`src/rtl/trigger_delay_loader.sv`:
```
// Loads L1 trigger delay values into the delay table (single write, single
// read, fill-all) and verifies every write by reading the entry back.
module trigger_delay_loader #(
    parameter int unsigned NUM_L1      = 20,
    parameter int unsigned NUM_L1_BITS = 5,
    parameter int unsigned DELAY_BITS  = 4
) (
    input  logic                   sclk_i,
    input  logic                   rst_n_i,
    input  logic [1:0]             cmd_i,
    input  logic                   cmd_stb_i,
    input  logic [NUM_L1_BITS-1:0] cmd_addr_i,
    input  logic [DELAY_BITS-1:0]  cmd_data_i,
    output logic                   busy_o,
    output logic                   done_o,
    output logic                   err_o,
    output logic [NUM_L1_BITS-1:0] err_addr_o,
    output logic [DELAY_BITS-1:0]  rd_data_o,
    output logic [DELAY_BITS-1:0]  l1_delay_o,
    output logic [NUM_L1_BITS-1:0] l1_delay_addr_o,
    output logic                   l1_delay_stb_o,
    input  logic [DELAY_BITS-1:0]  l1_delay_rb_i
);

    localparam logic [1:0] CMD_NOP   = 2'b00;
    localparam logic [1:0] CMD_WRITE = 2'b01;
    localparam logic [1:0] CMD_FILL  = 2'b11;

    localparam logic [NUM_L1_BITS-1:0] LAST_ADDR = NUM_L1_BITS'(NUM_L1 - 1);
    localparam logic [NUM_L1_BITS-1:0] ADDR_ONE  = NUM_L1_BITS'(1);

    typedef enum logic [2:0] {
        S_IDLE,
        S_WSTB,
        S_SETTLE,
        S_CAPTURE,
        S_RADDR,
        S_DONE
    } state_e;

    // M_BAD marks an out-of-range single access that only walks to DONE.
    typedef enum logic [1:0] {
        M_WRITE,
        M_READ,
        M_FILL,
        M_BAD
    } mode_e;

    state_e                  state_q, state_d;
    mode_e                   mode_q, mode_d;
    logic [NUM_L1_BITS-1:0]  addr_q, addr_d;
    logic [DELAY_BITS-1:0]   data_q, data_d;
    logic [NUM_L1_BITS-1:0]  err_addr_q, err_addr_d;
    logic [DELAY_BITS-1:0]   rd_data_q, rd_data_d;
    logic                    err_q, err_d;
    logic                    stb_q, stb_d;
    logic                    busy_q, busy_d;
    logic                    done_q, done_d;

    // Next-state decode; outputs are derived from the next state so they are registered.
    always_comb begin
        state_d    = state_q;
        mode_d     = mode_q;
        addr_d     = addr_q;
        data_d     = data_q;
        err_d      = err_q;
        err_addr_d = err_addr_q;
        rd_data_d  = rd_data_q;

        case (state_q)
            S_IDLE: begin
                if (cmd_stb_i && (cmd_i != CMD_NOP)) begin
                    err_d      = 1'b0;
                    err_addr_d = '0;
                    if (cmd_i == CMD_FILL) begin
                        mode_d  = M_FILL;
                        addr_d  = '0;
                        data_d  = cmd_data_i;
                        state_d = S_WSTB;
                    end else if (cmd_addr_i > LAST_ADDR) begin
                        mode_d     = M_BAD;
                        err_d      = 1'b1;
                        err_addr_d = cmd_addr_i;
                        state_d    = S_RADDR;
                    end else if (cmd_i == CMD_WRITE) begin
                        mode_d  = M_WRITE;
                        addr_d  = cmd_addr_i;
                        data_d  = cmd_data_i;
                        state_d = S_WSTB;
                    end else begin
                        mode_d  = M_READ;
                        addr_d  = cmd_addr_i;
                        state_d = S_RADDR;
                    end
                end
            end
            S_WSTB:   state_d = S_SETTLE;
            S_SETTLE: state_d = S_CAPTURE;
            S_RADDR:  state_d = (mode_q == M_BAD) ? S_DONE : S_CAPTURE;
            S_CAPTURE: begin
                rd_data_d = l1_delay_rb_i;
                if ((mode_q != M_READ) && (l1_delay_rb_i != data_q)) begin
                    err_d      = 1'b1;
                    err_addr_d = addr_q;
                    state_d    = S_DONE;
                end else if ((mode_q == M_FILL) && (addr_q != LAST_ADDR)) begin
                    addr_d  = addr_q + ADDR_ONE;
                    state_d = S_WSTB;
                end else begin
                    state_d = S_DONE;
                end
            end
            S_DONE:   state_d = S_IDLE;
            default:  state_d = S_IDLE;
        endcase

        stb_d  = (state_d == S_WSTB);
        done_d = (state_d == S_DONE);
        busy_d = (state_d != S_IDLE) && (state_d != S_DONE);
    end

    // State and output registers; reset clears the strobe asynchronously.
    always_ff @(posedge sclk_i or negedge rst_n_i) begin
        if (!rst_n_i) begin
            state_q    <= S_IDLE;
            mode_q     <= M_WRITE;
            addr_q     <= '0;
            data_q     <= '0;
            err_q      <= 1'b0;
            err_addr_q <= '0;
            rd_data_q  <= '0;
            stb_q      <= 1'b0;
            busy_q     <= 1'b0;
            done_q     <= 1'b0;
        end else begin
            state_q    <= state_d;
            mode_q     <= mode_d;
            addr_q     <= addr_d;
            data_q     <= data_d;
            err_q      <= err_d;
            err_addr_q <= err_addr_d;
            rd_data_q  <= rd_data_d;
            stb_q      <= stb_d;
            busy_q     <= busy_d;
            done_q     <= done_d;
        end
    end

    assign busy_o          = busy_q;
    assign done_o          = done_q;
    assign err_o           = err_q;
    assign err_addr_o      = err_addr_q;
    assign rd_data_o       = rd_data_q;
    assign l1_delay_o      = data_q;
    assign l1_delay_addr_o = addr_q;
    assign l1_delay_stb_o  = stb_q;

endmodule

```
`config.mk`:
```
export PLATFORM = asap7
export DESIGN_NAME = trigger_delay_loader
export DESIGN_NICKNAME = d
export VERILOG_FILES = /design/src/rtl/trigger_delay_loader.sv
export SDC_FILE = /design/constraint.sdc
export NUM_CORES = 1
export LEC_CHECK = 0
export BUFFER_PORTS_ARGS = -buffer_cell BUFx2_ASAP7_75t_R
export CAP_MARGIN = 20
export CORE_MARGIN = 1
export CORE_UTILIZATION = 59
export CORNER = TC
export CTS_CLUSTER_SIZE = 25
export DETAILED_ROUTE_END_ITERATION = 16
export GPL_TIMING_DRIVEN = 0
export PLACE_DENSITY = 0.87
export SLEW_MARGIN = 20
export SYNTH_ARGS = -nofsm -noshare
export SYNTH_HDL_FRONTEND = slang
export SYNTH_SLANG_ARGS = --single-unit
export TNS_END_PERCENT = 1
```
`constraint.sdc`:
```
# times in ps, capacitances in fF
create_clock -name sclk_i -period 780 [get_ports sclk_i]
set_input_delay 78 -clock sclk_i [delete_from_list [all_inputs] [get_ports sclk_i]]
set_output_delay 78 -clock sclk_i [all_outputs]
set_load 1 [all_outputs]
```
==> results.md, run 1 <==
* Arr. time, crit path at 335 ps
* Clock root cell: BUFx2
* Pleak at 19.0 nW
* Worst Setup Start Kind: flip-flop
* Slowest stage cell, crit path: DFFASRHQNx1
* Non-filler cells, final at 275
* CTS tree: built
* Routed vias at 1731
* Sequential-to-total area share from yosys stat at 44.7%
* Synth area leaders: DFFASRHQNx1 (45%), AO21x1 (6.1%), INVx1 (5.5%), OA21x2 (4.5%), AND2x2 (3.4%)
* Hold Crit Class: primary input to asynchronous set/reset pin
* Most used DFF post-synth: DFFASRHQNx1
* Mapped Area at 22.9 µm²
* Power per cell area at 8330 nW/µm²
* Post-synthesis cell count at 162
* Async SR Flop Fraction at 100%
* Drt pass-1 iters at 3
* Synthesis warning total at 1
* Port Buf Inserts at 39
* Share of cells above drive strength 1 at a little under two fifths
* Area delta synth->final at 24.8%
* Die Span Y at 8.23 µm
* Max_slew headroom at between 60 and 70%
* Count leader, synth: INVx1
* Total core area at approximately 37 µm²
* Fill cells at 191
* DR iter-0 viols at 46
* Final Net Count at 250
* Final setup fails at 0
* HPWL after DPL at approximately 350 µm
* Grt ovf at 0
* DRC at 0
* Reg2reg setup slack at 487 ps
* First-pass GRT wire length at around 720 µm
* Design area at 28.6 µm²
* R2r endpoint: err_addr_o[3]$_DFFE_PN0P_
* Clk sinks at 27
* Number of core rows at 22
* Buf+Inv Stages, Crit Path at 1
* RSZ-0062 raised after global routing: no
* Initial Util at 62.6%
* Gr usage total at 8.36%
* Ratio of final minimum period to clock period at approximately 38%
* # placed instances at 271
* #FFs+latches synth at 27
* WL final at 432 µm
* Clk slew on worst S/H paths at 46 ps
* Worst Reg-to-Reg Cells at 6
* CP peak stage delay at 87 ps
* CP max FO at 10
* Fin crit period at just under 300 ps
* Post-CTS sizing at 0
* FF-to-FF Start: state_q[1]$_DFF_PN0_
* Slew @ Worst Pin at 114 ps
* Max Clock Skew at 6.15 ps
* Unique masters post-synth at 34
* Setup CP Type: flip-flop to flip-flop
* Max-capacitance violation count at 0
* Status: completed
* Wire per inst at 1.57 µm
* WHS at 35.0 ps
* # hold bufs at CTS at 0
* Die footprint at around 68 µm²
* Clock Tree Buf Depth at 2
* N_diodes at 0
* Cell taking the most area after synthesis: DFFASRHQNx1
* Synth top area share at 44.7%
* CTS H-Tree Depth at 1
* CP Cell Sequence: AND4x2 > OAI21x1 > OA31x2 > BUFx6f > NAND2x1 > OA21x2
* Final GP Congestion at 0.480
* Post-CTS setup buffers at 0
* Die Width at 8.23 µm
* Dpl ws at 484 ps
* CTS Buf Count at 3
* Top delay family on crit path: compound AO/OA/AOI/OAI gates
* Placed Area at ~28 µm²
* Mean post-synth cell area at 0.141 µm²
* Fin. max-slew vios at 0
* Num ports at 40
* Top post-synthesis cells by count: INVx1 (29), DFFASRHQNx1 (27), AO21x1 (16)
* Final WS setup at between 400 and 500 ps
* Setup tns final at 0 ps
* Max Clock Freq at 3410 MHz
* DRT antenna net count at 0
* Peak VDD IR at 2.48 mV
* Vias in the first global route at between 1500 and 2000
* Pin count of the biggest net entering global routing at 28
* Skew-Pair Late Insertion Delay at 52 ps
* Required time of the worst setup path at 822 ps
* Vias per cell at about 6.3
* Critical Path End Type: flip-flop
* Final hold vios at 0
## cell usage in the layout, fill, tap and decap left out, types with 3 or more instances in the layout
cell	instances
INVx1	29
AOI21x1	5
XOR2x1	4
OAI21x1	5
DFFASRHQNx1	27
TIEHIx1	27
OR2x2	3
BUFx2	44
OA21x2	10
AND2x2	9
NAND2x1	7
AND3x1	9
AO21x1	16
OA211x2	3
NOR2x1	6
## worst max path at each step
stage	startpoint	endpoint	cells after the start
floorplan	state_q[1]$_DFF_PN0_	err_addr_o[1]$_DFFE_PN0P_	6
global placement	cmd_stb_i	err_addr_o[3]$_DFFE_PN0P_	7
detailed placement	cmd_stb_i	err_addr_o[3]$_DFFE_PN0P_	7
CTS	state_q[1]$_DFF_PN0_	err_addr_o[3]$_DFFE_PN0P_	6
global route	state_q[1]$_DFF_PN0_	err_addr_o[3]$_DFFE_PN0P_	6
finish	state_q[1]$_DFF_PN0_	err_addr_o[3]$_DFFE_PN0P_	6
## flip-flops by register name, indices dropped and copies added (netlist names)
register,flops
busy_o,1
done_o,1
err_addr_o,5
err_o,1
l1_delay_addr_o,5
l1_delay_o,4
l1_delay_stb_o,1
mode_q,2
rd_data_o,4
state_q,3
## worst reg2reg max path: cells and delay by family (launching register included)
family                 cells  stage delay, ps
AOI/OAI and AO/OA          3             108
DFF                        1              87
buffers and inverters      1              24
and+or+nand+nor            2              63
## metal layers
metal	routed length (µm)	vias up	track usage (%)
M3	215	168	16.9
M2	133	884	18.2
M7	0	-	0
M5	25	0	3.35
M6	0	0	0
M1	-	652	-
M4	58	27	2.58
## power breakdown
part	internal, mW	switching, mW
Combinational	0.0680	0.0609
Sequential	0.0692	0.0185
Clock	0.00937	0.0121
## logic make-up after synthesis
| logic type | count (synthesis) | share of synthesized area, % |
|---|---|---|
| AO/OA/AOI/OAI | 48 | 23.7 |
| XOR/XNOR | 5 | 3.76 |
| buffers and inverters | 36 | 8.47 |
| flip-flops | 27 | 44.7 |
| other | 1 | 0.191 |
| AND/OR/NAND/NOR | 45 | 19.2 |
## stage by stage
step / power [mW] / util, %
floorplan: 0.187 / -
global placement: 0.215 / 77.0
detailed placement: 0.218 / 77.0
CTS: 0.239 / 78.2
global route: 0.247 / 78.2
finish: 0.238 / 78.2
## layout make-up
cell class	instances	area [µm²]	share of cell area, %
Buffer	6	0.612	2.14
Tap cell	44	1.28	4.49
Timing Repair Buffer	39	2.84	9.94
Clock buffer	4	0.423	1.48
Tie cell	27	1.18	4.13
Inverter	30	1.33	4.64
Sequential cell	27	10.2	35.8
Multi-Input combinational cell	98	10.7	37.4
(Power assumes the default switching activity.)
==> run 2: changes to the inputs <==
CORE_UTILIZATION = 49   (was 59)
PLACE_DENSITY = 0.77   (was 0.87)
clock period = 240 ps   (was 780 ps; I/O delays follow)
==> run 2 against run 1 <==
  * The flow now finishes with violations (negative hold slack, negative setup slack)
  * Critical path type unchanged
  * Power grew to 3.3 times the previous value
  * Sequential power grew to 3.2 times the previous value
  * Fmax is 8.7% higher
  * Clock-buffer cell count stayed put
  * Final cell count is 8.7% higher
  * Global-route usage is 1.1 points lower
==> results.md, run 2 (synthesized netlist as in run 1, its figures left out) <==
* Area delta synth->final at 32.4%
* Critical Path End Type: flip-flop
* Worst Reg-to-Reg Cells at 6 (unchanged)
* Setup tns final at -276 ps (-276 ps)
* Dpl ws at -41.9 ps (-526 ps)
* Final WS setup at -29.7 ps (-517 ps)
* GRT M4 Usage at 2.13% (-0.45 points)
* Num ports at 40 (unchanged)
* CP peak stage delay at 82 ps (-5 ps)
* DRC at 0 (unchanged)
* RSZ-0062 raised after global routing: yes
* WHS at -2.15 ps (-37.1 ps)
* CP dominant cell by count: BUFx3
* Number of core rows at 25 (+14%)
* Final setup fails at 16 (+16)
* Port Buf Inserts at 39 (unchanged)
* Most used routing layer: M2
* Required time of the worst setup path at 289 ps (-533 ps)
* HPWL after DPL at 333 µm (-3.7%)
* Gr usage total at 7.27% (-1.1 points)
* FF-to-FF Start: state_q[1]$_DFF_PN0_
* CTS tree: built
* Max Clock Freq at 3710 MHz (+8.7%)
* Slew @ Worst Pin at 122 ps (+7.59 ps)
* Wire per inst at 1.51 µm (-4.0%)
* Reg2reg setup slack at -30 ps (-517 ps)
* Pin count of the biggest net entering global routing at 28 (unchanged)
* Fin crit period at 270 ps (-23.5 ps)
* WL final at 451 µm (+4.4%)
* CTS Buf Count at 3 (unchanged)
* Die Width at 8.84 µm (+7.4%)
* Peak VDD IR at 4.89 mV (+97%)
* Max Clock Skew at 4.68 ps (-1.46 ps)
* Power per cell area at 26300 nW/µm² (+220%)
* Total core area at 45.9 µm² (+26%)
* Clock root cell: BUFx2
* Clk slew on worst S/H paths at 45 ps (-2 ps)
* Clk sinks at 27 (unchanged)
* WP depth at 6 (unchanged)
* Violated checks: negative hold slack, negative setup slack
* Non-filler cells, final at 299 (+8.7%)
* Buf+Inv Stages, Crit Path at 3 (+2)
* Share of cells above drive strength 1 at 42.2% (+5.4 points)
* # placed instances at 277 (+2.2%)
* M3 Usage GRT at 14.9% (-2.0 points)
* R2r endpoint: l1_delay_addr_o[2]$_DFFE_PN0P_
* Final hold vios at 5 (+5)
* Commonest non-fill, non-tap cells in the layout: BUFx2 (52), INVx1 (28), DFFASRHQNx1 (27), TIEHIx1 (27), AO21x1 (16)
* Pleak at 21.4 nW (+12%)
* Worst Setup Start Kind: flip-flop
* Clock Tree Buf Depth at 2 (unchanged)
* Max-capacitance violation count at 0 (unchanged)
* Routed vias at 1778 (+2.7%)
* First-pass GRT wire length at 733 µm (+1.2%)
* Most common cell after layout, fill and taps aside: BUFx2
* Drt pass-1 iters at 4 (+1)
* Initial Util at 49.9% (-13 points)
* Vias in the first global route at 1637 (+0.55%)
* Die footprint at 78.1 µm² (+15%)
* N_diodes at 0 (unchanged)
* CTS H-Tree Depth at 1 (unchanged)
* Final Net Count at 268 (+7.2%)
* Vias per cell at 5.95 (-5.5%)
* Skew-Pair Late Insertion Delay at 51 ps (about the same)
* Setup CP Type: flip-flop to flip-flop
* DRT antenna net count at 0 (unchanged)
* Arr. time, crit path at 319 ps (-16 ps)
* Die Span Y at 8.84 µm (+7.4%)
* Ratio of final minimum period to clock period at 112% (+75 points)
* Status: complete, but fails checks
* Grt ovf at 0 (unchanged)
* CP Cell Sequence: BUFx3 > OR3x1 > BUFx6f > BUFx3 > OR5x1 > OA211x2
* Hold Crit Class: primary input to asynchronous set/reset pin
* Max_slew headroom at 61.9% (-2.4 points)
* CP max FO at 6 (-4)
* Final GP Congestion at 0.536 (+12%)
* M2 Use GR at 16.0% (-2.2 points)
* Fin. max-slew vios at 0 (unchanged)
* Top delay family on crit path: flip-flops
* Slowest stage cell, crit path: DFFASRHQNx1
* DR iter-0 viols at 25 (-46%)
-- run 2: routing by layer --
metal  wire length [µm]  vias to the layer above
M7                    0                        -
M4                   50                       28
M3                  222                      114
M5                   19                        0
M6                    0                        0
M2                  159                      949
M1                    -                      687
-- run 2: worst max-delay path by stage --
stage,slack [ps],from,to
after floorplan,-25,state_q[1]$_DFF_PN0_,err_addr_o[1]$_DFFE_PN0P_
after global placement,-42,state_q[1]$_DFF_PN0_,err_addr_o[3]$_DFFE_PN0P_
after detailed placement,-42,state_q[2]$_DFF_PN0_,err_addr_o[3]$_DFFE_PN0P_
after CTS,-25,state_q[2]$_DFF_PN0_,err_addr_o[3]$_DFFE_PN0P_
after global routing,-33,state_q[2]$_DFF_PN0_,err_addr_o[3]$_DFFE_PN0P_
final,-30,state_q[1]$_DFF_PN0_,l1_delay_addr_o[2]$_DFFE_PN0P_
-- run 2: final cells by class --
type                    instances  area [µm²]
plain buffers                   6       0.729
clock buffers                   4       0.292
fillers                       273        15.6
inverters                      30        1.34
multi-input cells              98        10.7
flip-flops and latches         27        10.2
well taps                      50        1.46
tie cells                      27        1.18
repair buffers                 57        4.34
-- run 2: worst reg2reg max path, delay by kind of cell (launching register included) --
kind,cells,stage delay (ps)
AOI/OAI and AO/OA,1,38
buffers and inverters,3,72
DFF,1,82
and+or+nand+nor,2,77
-- run 2: through the flow --
step | utilization, % | power (mW) | cell area [µm²] | hold slack [ps]
5_1_grt | 66.0 | 0.828 | 30.3 | 0.709
6_report | 66.0 | 0.797 | 30.3 | -2.15
2_1_floorplan | - | 0.608 | 24.0 | 2.84
4_1_cts | 64.9 | 0.784 | 29.8 | 0.0464
3_3_place_gp | 61.7 | 0.704 | 28.3 | 47.0
3_5_place_dp | 61.7 | 0.706 | 28.3 | 47.6
-- run 2: power by group --
group | switching [mW] | total, mW | internal (mW)
registers | 0.0589 | 0.284 | 0.225
clock network | 0.0384 | 0.0555 | 0.0171
logic | 0.206 | 0.457 | 0.251
-- run 2: timing repair --
| action | in CTS | in global routing |
|---|---|---|
| setup buffers | 6 | 3 |
| hold endpoints to repair | 32 | 2 |
| setup endpoints to repair | 17 | 20 |
| resized for setup | 3 | 5 |
| cloned | 1 | 0 |
| hold buffers | 6 | 2 |
| pin swaps | 6 | 3 |
==> run 3: changes to the inputs <==
CORE_ASPECT_RATIO = 1.1   (was not set)
==> run 3 against run 2 <==
  * The run still ends with negative hold slack, negative setup slack unresolved
  * Clock-buffer cell count is the same
  * Clock skew grew 0.22 ps
  * Fmax grew 5.5%
  * Power grew 2.9%
  * Register-to-register slack gained 14 ps
  * Final cell count grew 2.0%
  * Global-route usage grew 0.10 points
  * Setup slack gained 14 ps
  * Via count grew 0.22%
  * Critical path type unchanged
  * Critical endpoint is now err_addr_o[4]$_DFFE_PN0P_
==> results.md, run 3 (synthesized netlist as in run 1, its figures left out) <==
* Status: complete, but fails checks
* Violated checks: negative hold slack, negative setup slack
* Slew @ Worst Pin at 115 ps (-6.44 ps)
* Placed Area at 28.4 µm² (+0.21%)
* CTS H-Tree Depth at 1 (unchanged)
* Num ports at 40 (unchanged)
* HPWL after DPL at 331 µm (-0.84%)
* Commonest non-fill, non-tap cells in the layout: BUFx2 (50), INVx1 (28), DFFASRHQNx1 (27), TIEHIx1 (27), AO21x1 (16)
* RSZ-0062 raised after global routing: yes
* Gr usage total at 7.38% (+0.10 points)
* Total power at 820 µW (+2.9%)
* Pleak at 22.4 nW (+4.9%)
* First-pass GRT wire length at 736 µm (+0.41%)
* DRT antenna net count at 0 (unchanged)
* Non-filler cells, final at 305 (+2.0%)
* Most common cell after layout, fill and taps aside: BUFx2
* Clk slew on worst S/H paths at 44 ps (about the same)
* Port Buf Inserts at 39 (unchanged)
* Clock Tree Buf Depth at 2 (unchanged)
* Max Clock Skew at 4.91 ps (+0.224 ps)
* Share of cells above drive strength 1 at 43.5% (+1.3 points)
* Design area at 31.0 µm² (+2.2%)
* Drt pass-1 iters at 4 (unchanged)
* Initial Util at 50.4% (+0.48 points)
* Final setup fails at 14 (-2)
* CTS tree: built
* Vias per cell at 5.84 (-1.7%)
* Ratio of final minimum period to clock period at 106% (-5.9 points)
* Max_slew headroom at 63.9% (+2.0 points)
* Die footprint at 78.1 µm² (about the same)
* Max Clock Freq at 3910 MHz (+5.5%)
* P_sw at 309 µW (+1.8%)
* Clock power frac at 6.8% (-0.2 points)
* Clock root cell: BUFx2
* Combinational share of power at 59.9% (+2.5 points)
* Util after Layout at 68.1% (+2.1 points)
* WHS at -1.13 ps (+1.02 ps)
* Critical Path End Type: flip-flop
* # placed instances at 279 (+0.72%)
* Routed vias at 1782 (+0.22%)
* CP max FO at 6 (unchanged)
* Pin count of the biggest net entering global routing at 28 (unchanged)
* Final WS setup at -15.6 ps (+14.1 ps)
* Die Width at 8.52 µm (-3.6%)
* Fin crit period at 256 ps (-14.1 ps)
* Die Span Y at 9.17 µm (+3.8%)
* Area delta synth->final at 35.3%
* Wire per inst at 1.44 µm (-4.8%)
* Setup CP Type: flip-flop to flip-flop
* Total core area at 45.5 µm² (-0.95%)
* Worst Setup Start Kind: flip-flop
* Grt ovf at 0 (unchanged)
* Max-capacitance violation count at 0 (unchanged)
* Skew-Pair Late Insertion Delay at 51 ps (about the same)
* Number of core rows at 26 (+4.0%)
* Setup tns final at -134 ps (+142 ps)
* DRC at 0 (unchanged)
* Power per cell area at 26500 nW/µm² (+0.71%)
* N_diodes at 0 (unchanged)
* Internal power at 512 µW (+3.7%)
* CTS Buf Count at 3 (unchanged)
* Hold Crit Class: primary input to asynchronous set/reset pin
* Dpl ws at -41.1 ps (+0.727 ps)
* DR iter-0 viols at 18 (-28%)
* Final Net Count at 272 (+1.5%)
* Peak VDD IR at 5.40 mV (+11%)
* Clk sinks at 27 (unchanged)
* Arr. time, crit path at 297 ps (-22 ps)
* Final GP Congestion at 0.484 (-9.7%)
* WL final at 438 µm (-2.9%)
* Required time of the worst setup path at 281 ps (-8 ps)
* Seq pwr share at 33.3% (-2.3 points)
* Vias in the first global route at 1678 (+2.5%)
* Fin. max-slew vios at 0 (unchanged)
* Final hold vios at 6 (+1)
* Switching share of power at 37.6% (-0.44 points)
[run 3: cell types whose count changed in the layout (fill, tap and decap cells not counted), sizes merged]
cell  before  now
BUF       67   71
[run 3: final cells by class]
class | instances | area (µm²)
fill | 280 | 14.5
inverter | 30 | 1.34
clock buffer | 4 | 0.292
tie | 27 | 1.18
sequential | 27 | 10.2
buffer | 6 | 0.787
tap | 52 | 1.52
timing repair buffer | 61 | 4.78
multi-input combinational | 98 | 10.9
[run 3: worst paths after layout]
path                            slack (ps)  depth (start not counted)                   endpoint                 start
worst min register to register          57                          1          err_o$_DFFE_PN0P_     err_o$_DFFE_PN0P_
min in group sclk_i                      2                          3  l1_delay_o[0]$_DFFE_PN0P_         cmd_data_i[0]
worst max register to register         -16                          6  err_addr_o[4]$_DFFE_PN0P_  state_q[2]$_DFF_PN0_
max in group asynchronous              213                          2   rd_data_o[3]$_DFFE_PN0P_               rst_n_i
worst min-delay path                    -1                          2  err_addr_o[2]$_DFFE_PN0P_               rst_n_i
worst max-delay path                   -16                          6  err_addr_o[4]$_DFFE_PN0P_  state_q[2]$_DFF_PN0_
[run 3: repair_timing]
action	CTS	global route
pin swaps	12	2
setup buffers	14	1
hold buffers	6	0
hold endpoints to repair	32	0
gates resized for setup	6	4
endpoints found under the setup margin	17	17
gates cloned	1	0
[run 3: worst max-delay path, cell delays in order (launching register included)]
cell and delay (ps):
DFFASRHQNx1 73, AND4x2 43, OAI21x1 26, OA31x2 44, BUFx6f 23, NAND2x1 11
OA21x2 23
[run 3: power groups by stage]
| stage | sequential, mW | combinational, mW | clock, mW |
|---|---|---|---|
| 6_report | 0.274 | 0.491 | 0.0556 |
| 5_1_grt | 0.277 | 0.516 | 0.0588 |
| 4_1_cts | 0.272 | 0.484 | 0.0560 |
| 3_5_place_dp | 0.290 | 0.415 | 0 |
| 3_3_place_gp | 0.289 | 0.413 | 0 |
| 2_1_floorplan | 0.282 | 0.326 | 0 |
[run 3: metal layers]
metal  track usage [%]  wire [µm]  share of wire, %
M2                15.8        152                35
M3                14.7        222                51
M4                2.00         38               8.7
M5                3.52         26               5.9
M6                   0          0                 0
M7                   0          0                 0
